<file path="config.mk">
export PLATFORM = asap7
export DESIGN_NAME = pcm_i2s_tx
export DESIGN_NICKNAME = d
export VERILOG_FILES = /design/src/rtl/pcm_i2s_pkg.sv /design/src/rtl/pcm_i2s_holdreg.sv /design/src/rtl/pcm_i2s_tx.sv
export SDC_FILE = /design/constraint.sdc
export NUM_CORES = 1
export LEC_CHECK = 0
export BUFFER_PORTS_ARGS = -buffer_cell BUFx2_ASAP7_75t_R
export CORE_UTILIZATION = 40
export CORNER = BC
export DETAILED_ROUTE_END_ITERATION = 10
export HOLD_SLACK_MARGIN = 10.0
export PLACE_DENSITY = 0.68
export SYNTH_ARGS = -nofsm -noshare
export SYNTH_HDL_FRONTEND = slang
export SYNTH_SLANG_ARGS = --single-unit
</file>
<file path="constraint.sdc">
# times in ps, capacitances in fF
create_clock -name BCLK_I -period 605 [get_ports BCLK_I]
set_clock_uncertainty 20 [all_clocks]
set_input_delay 0 -clock BCLK_I [delete_from_list [all_inputs] [get_ports BCLK_I]]
set_output_delay 0 -clock BCLK_I [all_outputs]
set_load 5 [all_outputs]
</file>
<file path="src/rtl/pcm_i2s_pkg.sv">
// pcm_i2s_pkg -- shared definitions for the PCM/I2S transmitter and receiver.
//
// Contents:
//   LENGTH_16/24/32   legal slot lengths in BCLK cycles per channel
//   is_legal_length() true for one of the legal slot lengths
//   clog2()           ceiling log2, used to size the slot counter
//   cnt_width()       slot counter width for a frame of 2*length cycles
package pcm_i2s_pkg;

  localparam int LENGTH_16 = 16;
  localparam int LENGTH_24 = 24;
  localparam int LENGTH_32 = 32;

  function automatic bit is_legal_length(input int length);
    return (length == LENGTH_16) || (length == LENGTH_24) || (length == LENGTH_32);
  endfunction

  function automatic int clog2(input int value);
    int result;
    result = 0;
    while ((1 << result) < value) result++;
    return result;
  endfunction

  function automatic int cnt_width(input int length);
    return clog2(2 * length);
  endfunction

endpackage

</file>
<file path="src/rtl/pcm_i2s_holdreg.sv">
// pcm_i2s_holdreg -- one-entry holding register for a left/right PCM pair.
//
// The entry fills on a valid/ready handshake and empties when the
// transmitter loads a frame. On the load cycle the entry can be refilled in
// the same edge, so a continuously valid source sees exactly one accept per
// frame.
//
// Ports:
//   clk     in   clock, registers update on the falling edge
//   rst     in   synchronous active-high reset (empties the entry)
//   load    in   frame load happens at the coming falling edge
//   valid   in   new pair offered
//   new_l   in   offered left sample
//   new_r   in   offered right sample
//   ready   out  pair will be accepted at the coming falling edge
//   full    out  entry holds a pair
//   held_l  out  held left sample
//   held_r  out  held right sample
module pcm_i2s_holdreg
  import pcm_i2s_pkg::*;
#(
  parameter int DATA_WIDTH = 32
) (
  input  logic                         clk,
  input  logic                         rst,
  input  logic                         load,
  input  logic                         valid,
  input  logic signed [DATA_WIDTH-1:0] new_l,
  input  logic signed [DATA_WIDTH-1:0] new_r,
  output logic                         ready,
  output logic                         full,
  output logic signed [DATA_WIDTH-1:0] held_l,
  output logic signed [DATA_WIDTH-1:0] held_r
);

  logic accept;

  // A full entry can still take a pair on the load edge, because the
  // current contents move into the shift register on that same edge.
  assign ready  = !rst && (!full || load);
  assign accept = valid && ready;

  always_ff @(negedge clk) begin
    if (rst) begin
      full <= 1'b0;
    end else if (accept) begin
      full <= 1'b1;
    end else if (load) begin
      full <= 1'b0;
    end
  end

  // Sample storage is qualified by full, so it needs no reset.
  always_ff @(negedge clk) begin
    if (accept) begin
      held_l <= new_l;
      held_r <= new_r;
    end
  end

endmodule

</file>
<file path="src/rtl/pcm_i2s_tx.sv">
// pcm_i2s_tx -- PCM to I2S serial transmitter, BCLK-domain only.
//
// Each frame is 2*LENGTH BCLK cycles: left slot while LRCK_O is 0, right
// slot while LRCK_O is 1. Samples are MSB-justified in their slot and zero
// padded below. A frame is loaded when the slot counter wraps; an empty
// holding register or active mute loads an all-zero frame.
//
// Parameters:
//   LENGTH      BCLK cycles per slot (16, 24 or 32)
//   DATA_WIDTH  PCM sample width, DATA_WIDTH <= LENGTH
//
// Ports:
//   BCLK_I      in   bit clock, all registers update on the falling edge
//   RESET_I     in   synchronous active-high reset
//   PCML_I      in   left sample, signed
//   PCMR_I      in   right sample, signed
//   VALID_I     in   sample pair valid
//   READY_O     out  sample pair accepted when VALID_I && READY_O at an edge
//   MUTEN_I     in   mute, active-low, sampled only at the frame load
//   LRCK_O      out  word clock, 0 = left slot, 1 = right slot
//   DATA_O      out  serial data, MSB first
//   FRAME_O     out  pulse during the first cycle of each frame
//   UNDERRUN_O  out  pulse during the first cycle of a frame loaded empty
//
// Build option:
//   PCM_I2S_TX_LEFT_JUSTIFIED_EN  left-justified format (no one-bit delay);
//                                 default is I2S with a one-bit delay.
module pcm_i2s_tx
  import pcm_i2s_pkg::*;
#(
  parameter int LENGTH     = 32,
  parameter int DATA_WIDTH = 32
) (
  input  logic                         BCLK_I,
  input  logic                         RESET_I,
  input  logic signed [DATA_WIDTH-1:0] PCML_I,
  input  logic signed [DATA_WIDTH-1:0] PCMR_I,
  input  logic                         VALID_I,
  output logic                         READY_O,
  input  logic                         MUTEN_I,
  output logic                         LRCK_O,
  output logic                         DATA_O,
  output logic                         FRAME_O,
  output logic                         UNDERRUN_O
);

  localparam int             CW    = cnt_width(LENGTH);
  localparam int             FW    = 2 * LENGTH;
  localparam logic [CW-1:0]  LAST  = CW'(FW - 1);
  localparam logic [CW-1:0]  HALF  = CW'(LENGTH);

  logic [CW-1:0]                cnt;
  logic                         last;
  logic                         full;
  logic signed [DATA_WIDTH-1:0] held_l;
  logic signed [DATA_WIDTH-1:0] held_r;
  logic [LENGTH-1:0]            slot_l;
  logic [LENGTH-1:0]            slot_r;
  logic [FW-1:0]                frame;
  logic [FW-1:0]                shift_p0;

  assign last   = (cnt == LAST);
  assign LRCK_O = (cnt >= HALF);

  pcm_i2s_holdreg #(
    .DATA_WIDTH (DATA_WIDTH)
  ) u_holdreg (
    .clk    (BCLK_I),
    .rst    (RESET_I),
    .load   (last),
    .valid  (VALID_I),
    .new_l  (PCML_I),
    .new_r  (PCMR_I),
    .ready  (READY_O),
    .full   (full),
    .held_l (held_l),
    .held_r (held_r)
  );

  // Mute and emptiness are both decided here, at load time only, so a mute
  // change mid-frame never disturbs bits already in the shift register.
  always_comb begin
    slot_l = '0;
    slot_r = '0;
    if (full && MUTEN_I) begin
      slot_l[LENGTH-1 -: DATA_WIDTH] = held_l;
      slot_r[LENGTH-1 -: DATA_WIDTH] = held_r;
    end
    frame = {slot_l, slot_r};
  end

  // Stage p0: slot counter, frame shift register and status pulses
  always_ff @(negedge BCLK_I) begin
    if (RESET_I) begin
      cnt        <= LAST;
      shift_p0   <= '0;
      FRAME_O    <= 1'b0;
      UNDERRUN_O <= 1'b0;
    end else begin
      cnt        <= last ? '0 : cnt + CW'(1);
      shift_p0   <= last ? frame : (shift_p0 << 1);
      FRAME_O    <= last;
      UNDERRUN_O <= last && !full;
    end
  end

`ifdef PCM_I2S_TX_LEFT_JUSTIFIED_EN
  // Left-justified: frame bit k is at the top of the shift register during
  // cnt = k, so the left MSB coincides with LRCK_O falling.
  assign DATA_O = shift_p0[FW-1];
`else
  // Stage p1: one-bit I2S delay. The top bit is registered once more, so
  // frame bit k-1 appears during cnt = k and the last bit of a frame
  // appears during cnt = 0 of the next one.
  logic data_p1;

  always_ff @(negedge BCLK_I) begin
    if (RESET_I) begin
      data_p1 <= 1'b0;
    end else begin
      data_p1 <= shift_p0[FW-1];
    end
  end

  assign DATA_O = data_p1;
`endif

endmodule

</file>
* Word-level counts from Yosys, hierarchy flattened
Cells that the tools add are included.
Word-level totals: input port bits 68, output and inout bits 5, logic and storage cells 29, bits in registers 138
Cells by class: equality and inequality tests 1, multiplexer cells 6, $add $sub $neg 1, bitwise logic cells 2, reductions and logical operators 9, magnitude comparators 1
Operators with widths (number):
- $mux W32 | 2
- $mux W64 | 1
- $add A6 B1 Y6 const B | 1
- $eq A6 B6 Y1 const B | 1
- $ge A6 B6 Y1 const B | 1
- $mux W6 | 1
- $logic_and A1 B1 Y1 | 4
- $reduce_or A3 Y1 | 1
- $logic_not A1 Y1 | 2
- $mux W1 | 2
- $not A1 Y1 | 2
- $reduce_bool A2 Y1 | 1
- $logic_or A1 B1 Y1 | 1

* Depth between registers and ports, before layout
Gate-level depths: netlist of run 1.
depth in word-level cells 5, gate-level depth with buffers 7

* By module
A second synthesis of run 1 with hierarchy kept.
Second synthesis, totals: cells, all modules 683, area total of the unflattened synthesis 89.171 sq um
By module, submodules not included:
- pcm_i2s_tx | area an instance 50.126 sq um, sequential area each 21.287 sq um, cells an instance 392, times used 1
- pcm_i2s_holdreg | area an instance 39.045 sq um, sequential area each 18.954 sq um, cells an instance 291, times used 1

==> summary.md, run 1 <==
| Metric | Value |
|---|---|
| Run status | `complete, no violations` |
| IO Pins | `73` |
| First-pass GRT wire length | `2220 um` |
| Slew Limit Headroom | `42.3%` |
| Delay of the slowest critical-path stage | `51 ps` |
| Row count | `52` |
| ANT cells | `0` |
| Starting Density | `40.5%` |
| Commonest non-fill, non-tap cells in the layout | `DFFLQNx1, BUFx2, INVx1, OR2x2, AND3x1` |
| Startpoint Class | `register` |
| Via count | `4,830` |
| Clk buf depth | `2` |
| Synth area leaders | `DFFLQNx1, AOI21x1, OR2x2` |
| Xor/xnor cell area share of the yosys netlist | `0.199%` |
| Detail Placement HPWL | `808 um` |
| Cell taking the most area after synthesis | `DFFLQNx1` |
| Yosys reg bits | `138` |
| TritonCTS clock tree | `done` |
| Post-synthesis sequential area ratio | `50.0%` |
| CTS buffer count | `17` |
| Leakage | `55.9 nW` |
| Slew Viols, Final | `0` |
| Post-Synthesis Cells | `601` |
| Largest family of logic cells by synthesized area | `simple AND/OR/NAND/NOR gates` |
| CORE AREA | `199 um^2` |
| Setup TNS | `0 ps` |
| Endpoint class of the critical path | `primary output` |
| CP max FO | `5` |
| CP top delay family | `simple AND/OR/NAND/NOR gates` |
| Net Sw Frac | `24.1%` |
| Adder-cell area share of the yosys netlist | `0%` |
| Root buffer cell | `BUFx4` |
| Vias in the first global route | `4,826` |
| Final Hold Viols | `0` |
| Layout cell share with drive strength beyond 1 | `33.4%` |
| RSZ-0062 raised after global routing | `no` |
| Iter 0 DRT Violations | `74` |
| Worst path required time | `585 ps` |
| Compound-Gate Fraction of Synth Area | `17.7%` |
| Setup bufs post-CTS | `0` |
| Final #Nets | `718` |
| PwrDens | `10,500 nW/um^2` |
| Vias per cell | `6.31` |
| Gr usage total | `6.47%` |
| Cts hold-fix bufs | `0` |
| Final ANT Viol Nets | `0` |
| Die H | `16.2 um` |
| Slowest CP cell | `DFFLQNx1` |
| Clock share of power | `41.0%` |
| Critical Path AT | `516 ps` |
| RePlAce Congestion | `0.522` |
| Warnings from Yosys | `1` |
| Die Wd | `16.2 um` |
| Internal power | `0.721 mW` |
| Largest net degree at the start of global routing | `72` |
| Sequential Power Share | `44.9%` |
| Total power | `0.950 mW` |
| # port buffers | `72` |
| Final setup fails | `0` |
| Post-cts resize count | `0` |
| Die area | `262 um^2` |
| Commonest non-fill, non-tap cell in the layout | `DFFLQNx1` |
| Filler cells | `958` |
| Reported max-cap violation count | `0` |
| Post-synthesis simple-gate area fraction | `22.8%` |
| Mean Syn Cell Area | `0.134 um^2` |
| TritonRoute pass-1 iters | `4` |
| Post-Route WL | `1330 um` |
| DRC violation count after routing | `0` |
| Synth top area share | `50.0%` |
| Synth cell types | `19` |
| Routed wire per std cell | `1.73 um` |
| Sink Count | `138` |
| H-tree depth | `4` |
| Crit path buffers/inverters | `1` |
| Clock-pin slew on the worst setup and hold paths | `10 ps` |
| Post-Syn Area | `80.4 um^2` |
| Clock Latency Late Sink | `62 ps` |
| Worst path cell trace | `OR5x2 > OAI21x1 > AND2x2 > BUFx2` |
| Psw | `0.228 mW` |
| Worst-Margin Slew | `184 ps` |
| Logic pwr share | `14.1%` |
| Worst setup path class | `reg -> out` |
| Worst hold-check path type | `reg -> reg` |
| Worst vdd ir | `3.35 mV` |
| Total gr overflow | `0` |
| Syn_nets | `669` |
| Area growth syn-to-layout | `12.8%` |
area by class of cell:
| class | instances | area [um^2] | share of cell area (%) |
|---|---|---|---|
| flip-flops and latches | 138 | 40.2 | 44.4 |
| multi-input cells | 343 | 32.7 | 36.0 |
| well taps | 104 | 3.03 | 3.34 |
| repair buffers | 78 | 5.83 | 6.43 |
| inverters | 72 | 3.15 | 3.47 |
| clock inverters | 2 | 0.146 | 0.161 |
| clock buffers | 29 | 5.63 | 6.20 |
cell usage after synthesis, drive strengths merged:
| cell | instances |
|---|---|
| DFFLQN | 138 |
| INV | 72 |
| AO21 | 68 |
| OR2 | 66 |
| AND3 | 65 |
| AOI21 | 64 |
| OR3 | 64 |
| BUF | 48 |
| NAND2 | 6 |
| AND2 | 3 |
| NOR2 | 2 |
| OAI21 | 2 |
| OR4 | 1 |
| OR5 | 1 |
| XNOR2 | 1 |
registers in the layout, indices dropped and copies added, names as in the netlist:
register / cells
cnt: 6
u_holdreg.full: 1
u_holdreg.held_r: 32
shift_p0: 64
FRAME_O: 1
u_holdreg.held_l: 32
UNDERRUN_O: 1
DATA_O: 1
layer usage:
layer	wire length, um	vias up	share of wire [%]	track usage [%]
M1	-	2059	-	-
M2	542	2542	41	14.0
M3	619	189	47	12.3
M4	106	40	8.0	3.12
M5	58	0	4.4	2.37
M6	0	0	0	0
M7	0	-	0	0
power by group through the flow:
stage | Combinational, mW | Sequential, mW | Clock [mW]
global placement | 0.133 | 0.436 | 0
global route | 0.142 | 0.429 | 0.405
floorplan | 0.129 | 0.433 | 0
CTS | 0.135 | 0.427 | 0.393
finish | 0.134 | 0.427 | 0.389
detailed placement | 0.134 | 0.436 | 0
cell families (layout without fill, tap and decap cells):
family,Yosys count,after routing
xor+xnor,1,1
compound gates,134,134
simple gates,208,208
flops,138,138
buf+inv,120,181
path summary, 6_finish.rpt:
kind | startpoint | to | slack, ps | depth (start not counted)
max | cnt[0]$_SDFF_NP1_ | READY_O | 69 | 4
min | shift_p0[63]$_SDFF_NP0_ | DATA_O$_SDFF_NP0_ | 17 | 1
max reg2reg | cnt[0]$_SDFF_NP1_ | u_holdreg.held_r[11]$_DFFE_NP_ | 278 | 5
min reg2reg | shift_p0[63]$_SDFF_NP0_ | DATA_O$_SDFF_NP0_ | 17 | 1
metrics by stage:
| step | setup WS, ps | instance area [um^2] | hold slack (ps) | std cells | utilization [%] |
|---|---|---|---|---|---|
| 2_1_floorplan | 116 | 80.4 | 17.0 | 601 | - |
| 3_3_place_gp | 118 | 85.0 | 17.4 | 735 | 42.8 |
| 3_5_place_dp | 114 | 85.0 | 17.6 | 735 | 42.8 |
| 4_1_cts | 65.9 | 90.7 | 17.7 | 766 | 45.7 |
| 5_1_grt | 59.8 | 90.7 | 18.4 | 766 | 45.7 |
| 6_report | 68.8 | 90.7 | 17.5 | 766 | 45.7 |
worst register-to-register path, stage delays in order (launching register included):
cell and delay, ps:
DFFLQNx1 51, OR5x2 47, OAI21x1 14, BUFx3 59, NAND2x2 76, AO21x2 48
(Power assumes the default switching activity.)
==> run 2, diff against run 1 <==
ABC_AREA = 1   (was not set)
PLACE_DENSITY = 0.67   (was 0.68)
==> run 2 against run 1 <==
  * Worst hold slack improved by 1.2 ps
  * Critical path depth unchanged
  * Total power increased by 3.8%
  * Via count increased by 19%
  * Count of clock-buffer cells in the layout unchanged
  * Sequential share of layout area decreased by 8.2 points
  * Global-route usage increased by 0.053 points
  * Combinational power increased by 65%
  * Wire length increased by 24%
==> summary.md, run 2 <==
| Metric | Value |
|---|---|
| Cell taking the most area after synthesis | `DFFLQNx1` |
| Area growth syn-to-layout | `9.17%` |
| Clk buf depth | `2 (unchanged)` |
| Worst setup path class | `reg -> out` |
| Delay of the slowest critical-path stage | `44 ps (-7 ps)` |
| Slew Viols, Final | `0 (unchanged)` |
| Crit path buffers/inverters | `1 (unchanged)` |
| Starting Density | `40.9% (+0.42 points)` |
| CORE AREA | `249 um^2 (+26%)` |
| Root buffer cell | `BUFx4` |
| Biggest regs | `shift_p0 (64), u_holdreg.held_l (32), u_holdreg.held_r (32)` |
| Final setup fails | `0 (unchanged)` |
| Largest net degree at the start of global routing | `69 (-4.2%)` |
| Routed wire per std cell | `1.92 um (+11%)` |
| Die area | `323 um^2 (+23%)` |
| Clock Latency Late Sink | `63 ps (about the same)` |
| TritonRoute pass-1 iters | `3 (-1)` |
| Setup bufs post-CTS | `0 (unchanged)` |
| Post-Syn Area | `102 um^2 (+27%)` |
| ANT cells | `0 (unchanged)` |
| Total gr overflow | `0 (unchanged)` |
| Post-synthesis sequential area ratio | `39.4% (-11 points)` |
| Clock-pin slew on the worst setup and hold paths | `10 ps (about the same)` |
| PwrDens | `8850 nW/um^2 (-15%)` |
| IO Pins | `73 (unchanged)` |
| Largest Register | `shift_p0` |
| Largest register FFs | `64 (unchanged)` |
| Worst vdd ir | `3.23 mV (-3.7%)` |
| Gr usage total | `6.52% (+0.053 points)` |
| CP max FO | `3 (-2)` |
| Die Wd | `18.0 um (+11%)` |
| Post-cts resize count | `0 (unchanged)` |
| Final Hold Viols | `0 (unchanged)` |
| # port buffers | `72 (unchanged)` |
| Placed Cells | `827 (+13%)` |
| Leakage | `65.4 nW (+17%)` |
| Synth area leaders | `DFFLQNx1, NAND3x2, OAI21x1` |
| Multi-input logic area | `52.2 um^2 (+60%)` |
| Vias per cell | `6.72 (+6.5%)` |
| Critical Path AT | `499 ps (-17 ps)` |
| Detail Placement HPWL | `1040 um (+29%)` |
| Asr flop ratio synth | `0% (unchanged)` |
| Via count | `5,751 (+19%)` |
| Vias in the first global route | `5,571 (+15%)` |
| TritonCTS clock tree | `done` |
| Die H | `18.0 um (+11%)` |
| CTS buffer count | `17 (unchanged)` |
| Reported max-cap violation count | `0 (unchanged)` |
| Sink Count | `138 (unchanged)` |
| Most frequent cells after synthesis | `DFFLQNx1, INVx1, OAI21x1` |
| Final ANT Viol Nets | `0 (unchanged)` |
| Final #Nets | `798 (+11%)` |
| Layout cell share with drive strength beyond 1 | `24.3% (-9.1 points)` |
| Slowest CP cell | `DFFLQNx1` |
| Commonest non-fill, non-tap cell in the layout | `DFFLQNx1` |
| Post-Route WL | `1650 um (+24%)` |
| H-tree depth | `4 (unchanged)` |
| CP top delay family | `flip-flops` |
| Mean Syn Cell Area | `0.148 um^2 (+11%)` |
| Worst path cell trace | `NOR2x1 > NAND3x2 > AOI21x1 > BUFx2` |
| Main synth FF type | `DFFLQNx1` |
| Final non-filler cell total | `856 (+12%)` |
| Worst path required time | `585 ps (about the same)` |
| Iter 0 DRT Violations | `222 (+200%)` |
| Run status | `complete, no violations` |
| Syn_nets | `757 (+13%)` |
| Worst-Margin Slew | `220 ps (+35.1 ps)` |
| Post-DP Area | `107 um^2 (+25%)` |
| Synth top area share | `39.4% (-11 points)` |
| Filler cells | `1,208 (+26%)` |
| Endpoint class of the critical path | `primary output` |
| Cts hold-fix bufs | `0 (unchanged)` |
| Synth cell types | `22 (+3)` |
| Setup TNS | `0 ps (unchanged)` |
| Slew Limit Headroom | `31.4% (-11 points)` |
| Post-Synthesis Cells | `689 (+15%)` |
| Yosys reg bits | `138 (unchanged)` |
| DRC violation count after routing | `0 (unchanged)` |
| Register area | `40.2 um^2 (unchanged)` |
| Final instance area | `111 um^2 (+23%)` |
| RePlAce Congestion | `0.521 (-0.34%)` |
| Worst hold-check path type | `reg -> reg` |
| Row count | `58 (+12%)` |
| Final hold slack | `18.7 ps (+1.21 ps)` |
| Count leader, synth | `DFFLQNx1` |
| Startpoint Class | `register` |
| Warnings from Yosys | `1 (unchanged)` |
| First-pass GRT wire length | `2740 um (+23%)` |
| Commonest non-fill, non-tap cells in the layout | `DFFLQNx1, BUFx2, INVx1, OAI21x1` |
| RSZ-0062 raised after global routing | `no` |
[run 2: power by group]
group | switching, mW | internal (mW) | total (mW) | leakage (nW)
logic | 0.155 | 0.0659 | 0.221 | 39.0
registers | 0.0227 | 0.403 | 0.426 | 22.0
clock network | 0.128 | 0.210 | 0.338 | 4.36
[run 2: worst paths after layout]
path / start / end / slack (ps) / depth (start not counted)
setup reg to reg: cnt[0]$_SDFF_NP1_ / shift_p0[18]$_SDFF_NP0_ / 220 / 6
hold reg to reg: shift_p0[63]$_SDFF_NP0_ / DATA_O$_SDFF_NP0_ / 19 / 1
hold / removal: shift_p0[63]$_SDFF_NP0_ / DATA_O$_SDFF_NP0_ / 19 / 1
setup / recovery: cnt[2]$_SDFF_NP1_ / READY_O / 86 / 4
[run 2: cells by family after synthesis]
| group | count (synthesis) | share of synthesized area [%] |
|---|---|---|
| AO/OA/AOI/OAI | 199 | 20.9 |
| XOR/XNOR | 1 | 0.157 |
| buffers and inverters | 143 | 9.42 |
| flip-flops | 138 | 39.4 |
| AND/OR/NAND/NOR | 208 | 30.1 |
[run 2: layer usage]
layer,wire length (um),GRT usage (%)
M3,770,11.8
M7,0,0
M2,709,16.1
M5,67,2.42
M4,99,1.94
M6,0,0
[run 2: final cells by class]
type                            instances  area share, %
Clock buffer                           29           4.33
Inverter                               75           2.98
Multi-Input combinational cell        408           46.8
Sequential cell                       138           36.1
Tap cell                              116           3.04
Timing Repair Buffer                   90           6.68
[run 2: worst reg2reg max path: cells and delay by family (launching register included)]
kind / cells / stage delay (ps)
buffers and inverters: 2 / 162
and+or+nand+nor: 2 / 99
AOI/OAI and AO/OA: 2 / 53
DFF: 1 / 45
[run 2: stage by stage]
stage               util (%)  worst slack [ps]  total power, mW
floorplan                  -               143            0.638
global placement        42.6              99.0            0.656
detailed placement      42.7               128            0.658
CTS                     44.7              83.4            0.991
global route            44.7              76.3             1.01
finish                  44.7              85.8            0.985
==> run 3, diff against run 2 <==
PLACE_DENSITY = 0.7   (was 0.67)
==> run 3 against run 2 <==
  * Utilization about the same
  * Non-clock buffer count shrank 4
  * Sequential power about the same
  * Combinational power is essentially flat
  * Worst hold slack got worse by 2.9 ps
==> summary.md, run 3 (synthesis results as in run 2) <==
| Metric | Value |
|---|---|
| Run status | `complete, no violations` |
| Final Hold Viols | `0 (unchanged)` |
| Die H | `18.0 um (unchanged)` |
| Endpoint class of the critical path | `primary output` |
| Post-Route WL | `1670 um (+1.3%)` |
| Layout cell share with drive strength beyond 1 | `24.1% (-0.21 points)` |
| RSZ-0062 raised after global routing | `no` |
| Largest Register | `shift_p0` |
| Total gr overflow | `0 (unchanged)` |
| Commonest non-fill, non-tap cells in the layout | `DFFLQNx1, INVx1, BUFx2, OAI21x1` |
| Sequential Power Share | `42.0% (-1.3 points)` |
| Internal power | `0.701 mW (+3.1%)` |
| Worst path required time | `585 ps (about the same)` |
| Iter 0 DRT Violations | `104 (-53%)` |
| Sink Count | `138 (unchanged)` |
| Final #Nets | `794 (-0.50%)` |
| Peak-usage layer in the global routing report | `M2` |
| Row count | `58 (unchanged)` |
| RePlAce Congestion | `0.518 (-0.50%)` |
| Setup bufs post-CTS | `0 (unchanged)` |
| Detail Placement HPWL | `1010 um (-3.3%)` |
| Worst r2r src | `cnt[0]$_SDFF_NP1_` |
| Largest register FFs | `64 (unchanged)` |
| Slew Viols, Final | `0 (unchanged)` |
| Worst setup path class | `reg -> out` |
| Final setup fails | `0 (unchanged)` |
| PwrDens | `9120 nW/um^2 (+3.1%)` |
| Biggest regs | `shift_p0 (64), u_holdreg.held_l (32), u_holdreg.held_r (32)` |
| TritonCTS clock tree | `done` |
| Hold_sp | `shift_p0[63]$_SDFF_NP0_` |
| Gr usage total | `6.50% (-0.025 points)` |
| R2R setup slack | `252 ps (+31 ps)` |
| Grt M3 use | `12.1% (+0.34 points)` |
| Routed wire per std cell | `1.95 um (+1.5%)` |
| Final non-filler cell total | `854 (-0.23%)` |
| Net Sw Frac | `31.0% (-0.061 points)` |
| CP max FO | `4 (+1)` |
| Starting Density | `40.9% (unchanged)` |
| Hold path depth | `1 (unchanged)` |
| Clock-pin slew on the worst setup and hold paths | `11 ps (about the same)` |
| WL M4 | `113 um (+14%)` |
| Worst-Margin Slew | `224 ps (+4.05 ps)` |
| Clk buf depth | `2 (unchanged)` |
| Clock Latency Late Sink | `62 ps (about the same)` |
| Worst hold-check path type | `reg -> reg` |
| R2R cell count | `7 (+1)` |
| Setup TNS | `0 ps (unchanged)` |
| DRC violation count after routing | `0 (unchanged)` |
| Post-cts resize count | `0 (unchanged)` |
| ANT cells | `0 (unchanged)` |
| CORE AREA | `249 um^2 (unchanged)` |
| # port buffers | `72 (unchanged)` |
| Clock share of power | `36.2% (+1.9 points)` |
| CTS buffer count | `17 (unchanged)` |
| Startpoint Class | `register` |
| Utilization after layout | `44.6% (about the same)` |
| Die area | `323 um^2 (unchanged)` |
| Area growth syn-to-layout | `9.09% (about the same)` |
| Final ANT Viol Nets | `0 (unchanged)` |
| Vias per cell | `6.72 (about the same)` |
| WL M2 | `691 um (-2.5%)` |
| First-pass GRT wire length | `2730 um (-0.15%)` |
| RR Endpoint | `u_holdreg.held_r[20]$_DFFE_NP_` |
| Vias in the first global route | `5,652 (+1.5%)` |
| Worst vdd ir | `2.41 mV (-25%)` |
| Slew Limit Headroom | `30.1% (-1.3 points)` |
| Largest net degree at the start of global routing | `69 (unchanged)` |
| Placed Cells | `823 (-0.48%)` |
| Reported max-cap violation count | `0 (unchanged)` |
| Critical Path AT | `495 ps (-4 ps)` |
| Hold EP | `DATA_O$_SDFF_NP0_` |
| Commonest non-fill, non-tap cell in the layout | `DFFLQNx1` |
| Leakage | `65.4 nW (about the same)` |
| Cts hold-fix bufs | `0 (unchanged)` |
| M4 Usage GRT | `1.89% (-0.049 points)` |
| Die Wd | `18.0 um (unchanged)` |
| DR WL M3 | `794 um (+3.1%)` |
| Via count | `5,742 (-0.16%)` |
| Filler cells | `1,190 (-1.5%)` |
| IO Pins | `73 (unchanged)` |
| Psw | `0.314 mW (+2.8%)` |
| TritonRoute pass-1 iters | `4 (+1)` |
| H-tree depth | `4 (unchanged)` |
| M2 Usage GRT | `15.3% (-0.71 points)` |
| Logic pwr share | `21.8% (-0.6 points)` |
| Root buffer cell | `BUFx4` |
==> run 3: how the worst max path moves through the flow <==
stage / endpoint / from / slack (ps)
2_1_floorplan: READY_O / cnt[5]$_SDFF_NP1_ / 143
3_3_place_gp: u_holdreg.held_r[19]$_DFFE_NP_ / VALID_I / 100
3_5_place_dp: u_holdreg.held_r[19]$_DFFE_NP_ / VALID_I / 98
4_1_cts: READY_O / cnt[2]$_SDFF_NP1_ / 86
5_1_grt: READY_O / cnt[5]$_SDFF_NP1_ / 80
6_report: READY_O / cnt[2]$_SDFF_NP1_ / 90
==> run 3: power groups by stage <==
stage / sequential (mW) / clock [mW] / combinational [mW]
6_report: 0.426 / 0.368 / 0.221
3_5_place_dp: 0.436 / 0 / 0.222
2_1_floorplan: 0.432 / 0 / 0.206
5_1_grt: 0.429 / 0.383 / 0.233
4_1_cts: 0.427 / 0.371 / 0.223
3_3_place_gp: 0.436 / 0 / 0.221
==> run 3: routing by layer <==
layer,vias up,part of all wire (%)
M4,57,6.8
M3,241,48
M6,0,0
M7,-,0
M2,3089,41
M5,0,4.1
M1,2355,-
==> run 3: worst max-delay path, cell delays in order, from the launching register on <==
cell	delay [ps]
DFFLQNx1	44
NOR2x1	24
NAND3x2	20
AOI21x1	15
BUFx2	25
==> run 3: layout make-up <==
| class | instances | area [um^2] | area share [%] |
|---|---|---|---|
| clock buffers | 28 | 5.16 | 4.64 |
| clock inverters | 3 | 0.219 | 0.196 |
| inverters | 75 | 3.32 | 2.99 |
| multi-input cells | 408 | 52.2 | 46.9 |
| flip-flops and latches | 138 | 40.2 | 36.2 |
| well taps | 116 | 3.38 | 3.04 |
| repair buffers | 86 | 6.79 | 6.10 |
==> run 3: per-stage QoR <==
stage / setup WS, ps / hold WS, ps / total power, mW / cell area (um^2)
floorplan: 143 / 17.0 / 0.638 / 102
global placement: 99.5 / 18.7 / 0.657 / 106
detailed placement: 98.4 / 19.5 / 0.658 / 106
CTS: 85.8 / 16.1 / 1.02 / 111
global route: 80.4 / 16.8 / 1.04 / 111
finish: 89.7 / 15.7 / 1.02 / 111
